<file path="src/rtl/mem_stall_ctrl.sv">
// mem_stall_ctrl: turns a single-cycle pipeline load/store into a valid/ready
// memory transaction. It stalls the pipeline until the access completes, then
// releases it for exactly one DONE cycle while the captured load data is held.
module mem_stall_ctrl #(
    parameter int DWIDTH = 32,
    parameter int AWIDTH = 32
) (
    input  logic                clk,
    input  logic                reset,
    input  logic                cpu_re,
    input  logic [DWIDTH/8-1:0] cpu_we,
    input  logic [AWIDTH-1:0]   cpu_addr,
    input  logic [DWIDTH-1:0]   cpu_wdata,
    output logic [DWIDTH-1:0]   cpu_rdata,
    output logic                stall,
    output logic                mem_req_valid,
    input  logic                mem_req_ready,
    output logic                mem_req_rw,
    output logic [AWIDTH-1:0]   mem_req_addr,
    output logic [DWIDTH-1:0]   mem_req_wdata,
    output logic [DWIDTH/8-1:0] mem_req_wmask,
    input  logic                mem_resp_valid,
    input  logic [DWIDTH-1:0]   mem_resp_data,
    output logic [31:0]         stall_count
);

    typedef enum logic [1:0] {
        IDLE = 2'd0,
        REQ  = 2'd1,
        WAIT = 2'd2,
        DONE = 2'd3
    } state_t;

    state_t                state_q, state_d;
    logic [AWIDTH-1:0]     addr_q;
    logic [DWIDTH-1:0]     wdata_q;
    logic [DWIDTH/8-1:0]   wmask_q;
    logic                  rw_q;
    logic [DWIDTH-1:0]     rdata_q, rdata_d;
    logic [31:0]           count_q, count_d;

    logic access;
    logic is_store;
    logic capture;

    // A store takes priority over a simultaneous load.
    assign is_store = |cpu_we;
    assign access   = cpu_re | is_store;
    // The request is latched only from IDLE; CPU inputs in other states belong
    // to the instruction already in flight.
    assign capture  = (state_q == IDLE) && access;

    // Next-state logic and the combinational stall / data-hold decisions.
    always_comb begin
        state_d = state_q;
        rdata_d = rdata_q;
        stall   = 1'b0;
        unique case (state_q)
            IDLE: begin
                stall = access;
                if (access) state_d = REQ;
            end
            REQ: begin
                stall = 1'b1;
                if (mem_req_ready) state_d = rw_q ? DONE : WAIT;
            end
            WAIT: begin
                stall = 1'b1;
                if (mem_resp_valid) begin
                    rdata_d = mem_resp_data;
                    state_d = DONE;
                end
            end
            DONE: begin
                state_d = IDLE;
            end
            default: state_d = IDLE;
        endcase
        // Counter wraps naturally at 2^32.
        count_d = stall ? count_q + 32'd1 : count_q;
    end

    // State, load data and stall counter registers.
    always_ff @(posedge clk or posedge reset) begin
        if (reset) begin
            state_q <= IDLE;
            rdata_q <= '0;
            count_q <= '0;
        end else begin
            state_q <= state_d;
            rdata_q <= rdata_d;
            count_q <= count_d;
        end
    end

    // Request registers hold the access stable for the whole handshake.
    always_ff @(posedge clk or posedge reset) begin
        if (reset) begin
            addr_q  <= '0;
            wdata_q <= '0;
            wmask_q <= '0;
            rw_q    <= 1'b0;
        end else if (capture) begin
            addr_q  <= cpu_addr;
            wdata_q <= cpu_wdata;
            wmask_q <= cpu_we;
            rw_q    <= is_store;
        end
    end

    assign mem_req_valid = (state_q == REQ);
    assign mem_req_rw    = rw_q;
    assign mem_req_addr  = addr_q;
    assign mem_req_wdata = wdata_q;
    assign mem_req_wmask = wmask_q;
    assign cpu_rdata     = rdata_q;
    assign stall_count   = count_q;

endmodule

</file>
<file path="config.mk">
export PLATFORM = ihp-sg13g2
export DESIGN_NAME = mem_stall_ctrl
export DESIGN_NICKNAME = d
export VERILOG_FILES = /design/src/rtl/mem_stall_ctrl.sv
export SDC_FILE = /design/constraint.sdc
export NUM_CORES = 1
export LEC_CHECK = 0
export ABC_CLOCK_PERIOD_IN_PS = 3500
export BUFFER_PORTS_ARGS = -buffer_cell sg13g2_buf_2
export CAP_MARGIN = 40
export CORE_MARGIN = 18
export CORE_UTILIZATION = 35
export DETAILED_ROUTE_END_ITERATION = 6
export SETUP_SLACK_MARGIN = 0.15
export SLEW_MARGIN = 25
export SYNTH_ARGS = -nofsm -noshare
export SYNTH_HDL_FRONTEND = slang
export SYNTH_SLANG_ARGS = --single-unit
</file>
<file path="constraint.sdc">
create_clock -name clk -period 3.5 [get_ports clk]
set_input_delay 0.525 -clock clk [delete_from_list [all_inputs] [get_ports clk]]
set_output_delay 0.525 -clock clk [all_outputs]
set_load 0.1 [all_outputs]
</file>
==> flow_summary.toml, run 1 <==
[timing]
hold_viol = 0
hold_slack_ns = 0.277
clock_skew_ns = 0.00648
tightest_slew_ns = 0.353
slew_headroom = 0.859
min_period_ns = 1.88
drv_fanout = 1
setup_slack_ns = 1.62
period_share = 0.536
slew_viol_final = 0
rsz0062_at_grt = "no"
finalSetupViolations = 0
tns_ns = 0
fmaxAchievable_mhz = 533

[cts]
cts_setup_buffers = 0
holdBufCountCts = 0
tritoncts = "built"
clk_path_buf_depth = 3
cts_resized = 0
htree_num_levels = 5
clk_pin_slew_worst_paths_ns = 0.02
cts_made_buffers = 49
clock_latency_ns = 0.37
cts-root-buf = "buf_8"
clock_sinks = 135

[die]
initial_core_util = 0.361
die_h_um = 203
core.rowCount = 43
tap_cells = 0
io-pin-count = 240
die-area_mm2 = 0.0413
coreArea_mm2 = 0.0271
dieWidth_um = 203

[synth]
synth_top_area_frac = 0.677
synth_simple_gate_area_frac = 0.0674
synthXorXnorAreaFrac = 0.0475
synthFlopType = "dfrbpq_1"
synth_cell_type_count = 31
yosysMostFrequentCell = "dfrbpq_1"
yosys.area.top_type = "dfrbpq_1"
ys_top_cells_by_area = "dfrbpq_1 68%, mux2_1 19%, xnor2_1 3.9%, nand4_1 1.3%, nand2_1 0.97%"
synthCells = 354
syn-cell-area_mm2 = 0.00978
yosysWarnings = 1
synth_area_per_cell_um2 = 27.6
synth_seq_cells = 135
synth_comb_area_leader = "multiplexers"
ys_seq_area_frac = 0.677
synth_compound_area_frac = 0.00742
syn_nets = 459
netlist_top_cells_count = "135 x dfrbpq_1, 100 x mux2_1, 26 x xnor2_1"
synth_mux_area_frac = 0.186

[detailed_routing]
vias = 3779
routed_via_density = 5.59
drt_iter0_markers = 171
dr.pass1.iters = 4
ant_nets = 0
avgRoutedWirePerCell_um = 32.8
postRouteWirelength_um = 22200
drc = 0

[critical_path]
cp_common_cell = "buf_2"
cp-end-kind = "output pin"
required_ns = 2.97
start_kind = "input pin"
crit_family = "buffers and inverters"
worstPathMaxFanout = 7
crit_arrival_ns = 1.35
max_stage_delay_ns = 0.24
path_class = "in -> out"
slowest_stage = "nor4_2"
critPathBufInv = 3
crit_chain = "buf_2 -> nor4_2 -> a21o_2 -> inv_2 -> buf_2"

[placement]
port_buffers = 239
post-place-ws_ns = 1.26
dp_hpwl_um = 17700
dpl-instance-area_mm2 = 0.0121
routabilityCongestion = 0.573
dp_cells = 620

[global_routing]
grt_pass1_wl_um = 33000
gr-usage-all-layers = 0.0718
antenna_found_initial = 0
grt_pass1_vias = 4291
grt_max_degree = 17
grt_overflow = 0

[final_layout]
diodes = 0
drive_gt1_frac = 0.435
instances_no_fill = 676
nets = 776
area_growth_pct = 39.5
final_util = 0.504
final_cell_area_mm2 = 0.0136

[run]
max_cap_violations = 0

[status]
violations = "max-fanout violations"
status = "finished, violations left"

[min_path]
hp-class = "reg -> reg"

[pwr]
powerDensity_mw_per_mm2 = 634
ir_worst_vdd_mv = 15.5
leakage_nw = 957
power_mw = 8.65
-- routing by layer --
metal / wire length (um) / share of wire / vias to the layer above / global-route usage
Metal5: 0 / 0 / - / 0
Metal3: 9890 / 0.45 / 12 / 0.115
Metal1: - / - / 1996 / -
Metal4: 55 / 0.0025 / 0 / 0
Metal2: 12200 / 0.55 / 1771 / 0.179
-- cell families (layout without fill, tap and decap cells) --
kind of cell	count (synthesis)	in the layout
flip-flops	135	135
XOR/XNOR	32	32
AND/OR/NAND/NOR	66	66
buffers and inverters	15	337
multiplexers	100	100
AO/OA/AOI/OAI	6	6
-- final cells by class --
class / instances / area, um2
multi-input combinational: 204 / 3010
inverter: 4 / 23.6
clock inverter: 7 / 38.1
timing repair buffer: 277 / 2440
fill: 1468 / 13400
sequential: 135 / 6610
clock buffer: 49 / 1500
-- power by group --
part | total (mW) | switching, mW | internal (mW)
sequential | 3.21 | 0.242 | 2.97
clock | 1.92 | 0.560 | 1.36
combinational | 3.52 | 2.64 | 0.873
-- worst paths after layout --
| path | end | start | cells past startpoint | slack [ns] |
|---|---|---|---|---|
| setup reg to reg | mem_req_addr[20]$_DFFE_PP0P_ | state_q[0]$_DFFE_PP0P_ | 6 | 1.92 |
| min in group asynchronous | mem_req_addr[10]$_DFFE_PP0P_ | reset | 3 | 0.60 |
| setup / recovery | stall | cpu_we[2] | 5 | 1.62 |
| hold reg to reg | stall_count[31]$_DFFE_PP0P_ | stall_count[31]$_DFFE_PP0P_ | 1 | 0.28 |
| hold / removal | stall_count[31]$_DFFE_PP0P_ | stall_count[31]$_DFFE_PP0P_ | 1 | 0.28 |
| max in group asynchronous | stall_count[1]$_DFFE_PP0P_ | reset | 6 | 2.14 |
-- cells in the final DEF (no fill, tap or decap), types with 2 or more instances in the layout --
master and count:
nor2_1 2, nand2_1 13, or2_1 2, and3_1 3, nor2b_1 3, buf_16 16, nand4_1 12, mux2_1 100
o21ai_1 2, dfrbpq_1 135, nand2b_1 3, a21o_1 2, buf_1 38, and4_1 3, nor3_2 2, inv_1 10
buf_2 239, xor2_1 6, nand3_1 8, buf_8 33, and2_1 7, xnor2_1 26, nor3_1 3
-- state kept, by name, summed over array words and instances (netlist names) --
register / count
cpu_rdata: 32
mem_req_addr: 32
mem_req_wdata: 32
stall_count: 32
mem_req_wmask: 4
state_q: 2
mem_req_rw: 1
Power figures use the tool's default switching activity.
==> run 2, diff against run 1 <==
--- a/config.mk
+++ b/config.mk
@@ -5,7 +5,7 @@
 export SDC_FILE = /design/constraint.sdc
 export NUM_CORES = 1
 export LEC_CHECK = 0
-export ABC_CLOCK_PERIOD_IN_PS = 3500
+export ABC_CLOCK_PERIOD_IN_PS = 1950
 export BUFFER_PORTS_ARGS = -buffer_cell sg13g2_buf_2
 export CAP_MARGIN = 40
 export CORE_MARGIN = 18
==> constraint.sdc (replaced) <==
create_clock -name clk -period 1.95 [get_ports clk]
set_input_delay 0.2925 -clock clk [delete_from_list [all_inputs] [get_ports clk]]
set_output_delay 0.2925 -clock clk [all_outputs]
set_load 0.1 [all_outputs]
==> run 2 against run 1 <==
  * Largest cell class unchanged
  * Clock-buffer cell count unchanged
  * Critical path type is now reg -> out
  * Largest power group unchanged
  * Register-to-register slack worse by 1.4 ns
  * The flow still finishes with violations (max-fanout violations)
  * First-iteration DRC count down 27%
  * Sequential power up 79%
  * Cell count up 1.0%
  * Non-clock buffer count up 7
==> flow_summary.toml, run 2 (synthesized netlist as in run 1, its figures left out) <==
[timing]
slew_viol_final = 0
finalSetupViolations = 0
setup_slack_ns = 0.333
min_period_ns = 1.62
tns_ns = 0
clock_skew_ns = 0.00564
tightest_slew_ns = 0.386
drv_fanout = 1
hold_viol = 0
period_share = 0.829
rsz0062_at_grt = "no"
slew_headroom = 0.846
fmaxAchievable_mhz = 618

[critical_path]
start_kind = "flop"
crit_arrival_ns = 1.32
cp-end-kind = "output pin"
required_ns = 1.66
path_class = "reg -> out"
worstPathMaxFanout = 7

[die]
tap_cells = 0
dieWidth_um = 203
core.rowCount = 43
io-pin-count = 240
initial_core_util = 0.361
coreArea_mm2 = 0.0271
die-area_mm2 = 0.0413
die_h_um = 203

[detailed_routing]
drc = 0
drt_iter0_markers = 125
ant_nets = 0
vias = 3884
dr_wl_metal3_um = 10100
route.metal4.wl_um = 259
routed_via_density = 5.69
route.layer.metal2.wl_um = 12300
dr.pass1.iters = 4
avgRoutedWirePerCell_um = 33.2
postRouteWirelength_um = 22700

[global_routing]
grt_pass1_wl_um = 33600
grt_pass1_vias = 4391
grt_overflow = 0
grt_max_degree = 17
antenna_found_initial = 0
gr-usage-all-layers = 0.0733

[placement]
port_buffers = 239
dp_cells = 627
routabilityCongestion = 0.568
post-place-ws_ns = 0.380
dp_hpwl_um = 17900

[cts]
clock_sinks = 135
clock_latency_ns = 0.37
cts_resized = 0
cts-root-buf = "buf_8"
holdBufCountCts = 0
cts_made_buffers = 49
tritoncts = "built"
clk_path_buf_depth = 3
clk_pin_slew_worst_paths_ns = 0.03
cts_setup_buffers = 0
htree_num_levels = 5

[final_layout]
drive_gt1_frac = 0.436
diodes = 0
area_growth_pct = 40.2
instances_no_fill = 683
n_fill_cell = 1458
final_common_cell = "buf_2"
final_cell_mix = "240 x buf_2, 135 x dfrbpq_1, 100 x mux2_1"
nets = 783

[min_path]
hp-class = "in -> reg"

[pwr]
leakage_nw = 957
power_mw = 15.6
ir_worst_vdd_mv = 5.92
powerDensity_mw_per_mm2 = 1140

[status]
violations = "max-fanout violations"
status = "finished, violations left"

[run]
max_cap_violations = 0
-- run 2: final cells by class --
type / count / area (um2) / share of cell area
Sequential cell: 135 / 6610 / 0.483
Multi-Input combinational cell: 204 / 3010 / 0.220
Clock inverter: 7 / 38.1 / 0.00278
Inverter: 4 / 25.4 / 0.00185
Timing Repair Buffer: 284 / 2510 / 0.183
Clock buffer: 49 / 1500 / 0.110
-- run 2: routing by layer --
| layer | global-route usage | up-vias | share of wire |
|---|---|---|---|
| Metal1 | - | 2019 | - |
| Metal2 | 0.181 | 1847 | 0.54 |
| Metal3 | 0.118 | 18 | 0.44 |
| Metal4 | 0.00151 | 0 | 0.011 |
| Metal5 | 0 | - | 0 |
-- run 2: stage by stage --
stage,utilization,hold WS (ns),cell area (um2)
final,0.506,0.115,13700
after global placement,0.449,0.269,12200
after detailed placement,0.449,0.276,12200
after global routing,0.506,0.0772,13700
after floorplan,-,0.328,9780
after CTS,0.506,0.0853,13700
-- run 2: worst paths after layout --
kind	cells past startpoint	slack, ns	start	endpoint
max	5	0.33	state_q[1]$_DFFE_PP0P_	stall
min	2	0.11	cpu_addr[26]	mem_req_addr[26]$_DFFE_PP0P_
max reg2reg	7	0.52	state_q[1]$_DFFE_PP0P_	stall_count[31]$_DFFE_PP0P_
min reg2reg	1	0.28	stall_count[31]$_DFFE_PP0P_	stall_count[31]$_DFFE_PP0P_
max in group asynchronous	4	1.17	reset	mem_req_wdata[21]$_DFFE_PP0P_
min in group asynchronous	3	0.35	reset	stall_count[22]$_DFFE_PP0P_
-- run 2: worst max-delay path, cell delays in order (launching register included) --
cell	delay, ns
dfrbpq_1	0.18
buf_1	0.13
nor3_1	0.15
a21o_2	0.20
inv_2	0.08
buf_2	0.21
-- run 2: power by group --
part / internal (mW) / switching, mW
Sequential: 5.33 / 0.432
Clock: 2.44 / 1.00
Combinational: 1.59 / 4.78
Total: 9.36 / 6.22
==> run 3, diff against run 2 <==
--- a/config.mk
+++ b/config.mk
@@ -5,7 +5,7 @@
 export SDC_FILE = /design/constraint.sdc
 export NUM_CORES = 1
 export LEC_CHECK = 0
-export ABC_CLOCK_PERIOD_IN_PS = 1950
+export ABC_CLOCK_PERIOD_IN_PS = 1400
 export BUFFER_PORTS_ARGS = -buffer_cell sg13g2_buf_2
 export CAP_MARGIN = 40
 export CORE_MARGIN = 18
==> constraint.sdc (replaced) <==
create_clock -name clk -period 1.4 [get_ports clk]
set_input_delay 0.21 -clock clk [delete_from_list [all_inputs] [get_ports clk]]
set_output_delay 0.21 -clock clk [all_outputs]
set_load 0.1 [all_outputs]
==> run 3 against run 2 <==
  * The flow still finishes with violations (max-fanout violations)
  * Combinational power is 43% higher
  * Critical path type unchanged
  * Largest cell class unchanged
  * Sequential cell count unchanged
  * Wire length is 1.7% lower
  * Register-to-register slack worse by 0.26 ns
  * Global-route usage decreased by 0.17 points
  * Via count barely moved
  * Final area is 2.3% higher
==> flow_summary.toml, run 3 (synthesized netlist as in run 1, its figures left out) <==
[timing]
setup_slack_ns = 0.214
period_share = 0.847
finalSetupViolations = 0
slew_viol_final = 0
min_period_ns = 1.19
fmaxAchievable_mhz = 843
slew_headroom = 0.859
rsz0062_at_grt = "yes"
clock_skew_ns = 0.00404
hold_slack_ns = 0.0354
hold_viol = 0
drv_fanout = 1
tns_ns = 0
tightest_slew_ns = 0.354

[status]
status = "finished, violations left"
violations = "max-fanout violations"

[detailed_routing]
route.metal4.wl_um = 93
top_layer = "Metal4"
avgRoutedWirePerCell_um = 32.0
postRouteWirelength_um = 22300
routed_via_density = 5.58
drt_iter0_markers = 150
route.layer.metal2.wl_um = 12400
dr.pass1.iters = 4
ant_nets = 0
vias = 3882
drc = 0
dr_wl_metal3_um = 9780

[final_layout]
instances_no_fill = 696
area_growth_pct = 43.4
final_cell_mix = "252 x buf_2, 108 x dfrbpq_1, 100 x mux2_1"
final_util = 0.518
diodes = 0
nets = 795
final_common_cell = "buf_2"
drive_gt1_frac = 0.500

[die]
initial_core_util = 0.361
core.rowCount = 43
tap_cells = 0
coreArea_mm2 = 0.0271
die_h_um = 203
dieWidth_um = 203
die-area_mm2 = 0.0413
io-pin-count = 240

[placement]
dp_hpwl_um = 17700
dp_cells = 630
port_buffers = 239
routabilityCongestion = 0.565
post-place-ws_ns = 0.0813

[cts]
clock_sinks = 135
clock_latency_ns = 0.36
clk_path_buf_depth = 3
cts_made_buffers = 49
tritoncts = "built"
cts-root-buf = "buf_8"
htree_num_levels = 5
clk_pin_slew_worst_paths_ns = 0.03

[critical_path]
crit_start = "state_q[1]$_DFFE_PP0P_"
path_class = "reg -> out"
cp-end-kind = "output pin"
slowest_stage = "dfrbpq_1"
required_ns = 1.19
worstPathMaxFanout = 6
r2r_end = "stall_count[26]$_DFFE_PP0P_"
crit_chain = "nor3_2 -> a21o_2 -> inv_4 -> buf_16"
r2r_slack_ns = 0.26
reg2reg_depth = 7
crit_end = "stall"
crit_arrival_ns = 0.98
start_kind = "flop"
worstReg2RegStart = "stall_count[19]$_DFFE_PP0P_"
max_stage_delay_ns = 0.22

[global_routing]
antenna_found_initial = 0
gr-usage-all-layers = 0.0716
grt_overflow = 0
grt_pass1_wl_um = 33400
grt_max_degree = 17
grt_pass1_vias = 4347

[min_path]
hp-class = "in -> reg"

[pwr]
powerDensity_mw_per_mm2 = 1560
leakage_nw = 942
ir_worst_vdd_mv = 15.1

[run]
max_cap_violations = 0
[run 3: cell types whose count changed in the layout (fill, tap and decap cells not counted), sizes merged]
cell  previous run  this run
buf            333       346
[run 3: worst min path at each step]
stage | cells past startpoint | to | startpoint
global placement | 1 | stall_count[6]$_DFFE_PP0P_ | stall_count[6]$_DFFE_PP0P_
floorplan | 1 | state_q[0]$_DFFE_PP0P_ | state_q[0]$_DFFE_PP0P_
finish | 2 | mem_req_addr[7]$_DFFE_PP0P_ | cpu_addr[7]
detailed placement | 1 | stall_count[7]$_DFFE_PP0P_ | stall_count[7]$_DFFE_PP0P_
CTS | 2 | cpu_rdata[9]$_DFFE_PP0P_ | mem_resp_data[9]
global route | 2 | mem_req_addr[7]$_DFFE_PP0P_ | cpu_addr[7]
[run 3: timing repair]
action,CTS,global route
gates resized for setup,5,2
endpoints found under the setup margin,14,24
hold buffers,0,0
setup buffers,1,8
pin swaps,1,4
[run 3: final cells by class]
type | count | area (um2)
clock buffers | 50 | 1510
repair buffers | 296 | 2750
flip-flops and latches | 135 | 6660
clock inverters | 7 | 38.1
multi-input cells | 204 | 3030
inverters | 4 | 32.7
fillers | 1454 | 13100
[run 3: metrics by stage]
| stage | cell area [um2] | power (mW) |
|---|---|---|
| 2_1_floorplan | 9840 | 15.1 |
| 6_report | 14000 | 21.9 |
| 4_1_cts | 13900 | 22.0 |
| 3_5_place_dp | 12300 | 17.1 |
| 5_1_grt | 14000 | 22.6 |
| 3_3_place_gp | 12300 | 17.1 |
[run 3: worst max-delay path, delay by kind of cell, from the launching register on]
family	cells	cell delay, ns
AOI/OAI and AO/OA	1	0.16
buffers and inverters	2	0.14
DFF	1	0.22
and+or+nand+nor	1	0.10
[run 3: power by group]
part           internal, mW  switching, mW
Combinational          2.41           6.70
Sequential             7.45          0.599
Clock                  3.40           1.36
Total                  13.3           8.66
[run 3: routing by layer]
layer	global-route usage	up-vias
Metal1	-	2053
Metal2	0.180	1807
Metal3	0.114	22
Metal4	0	0
Metal5	0	-
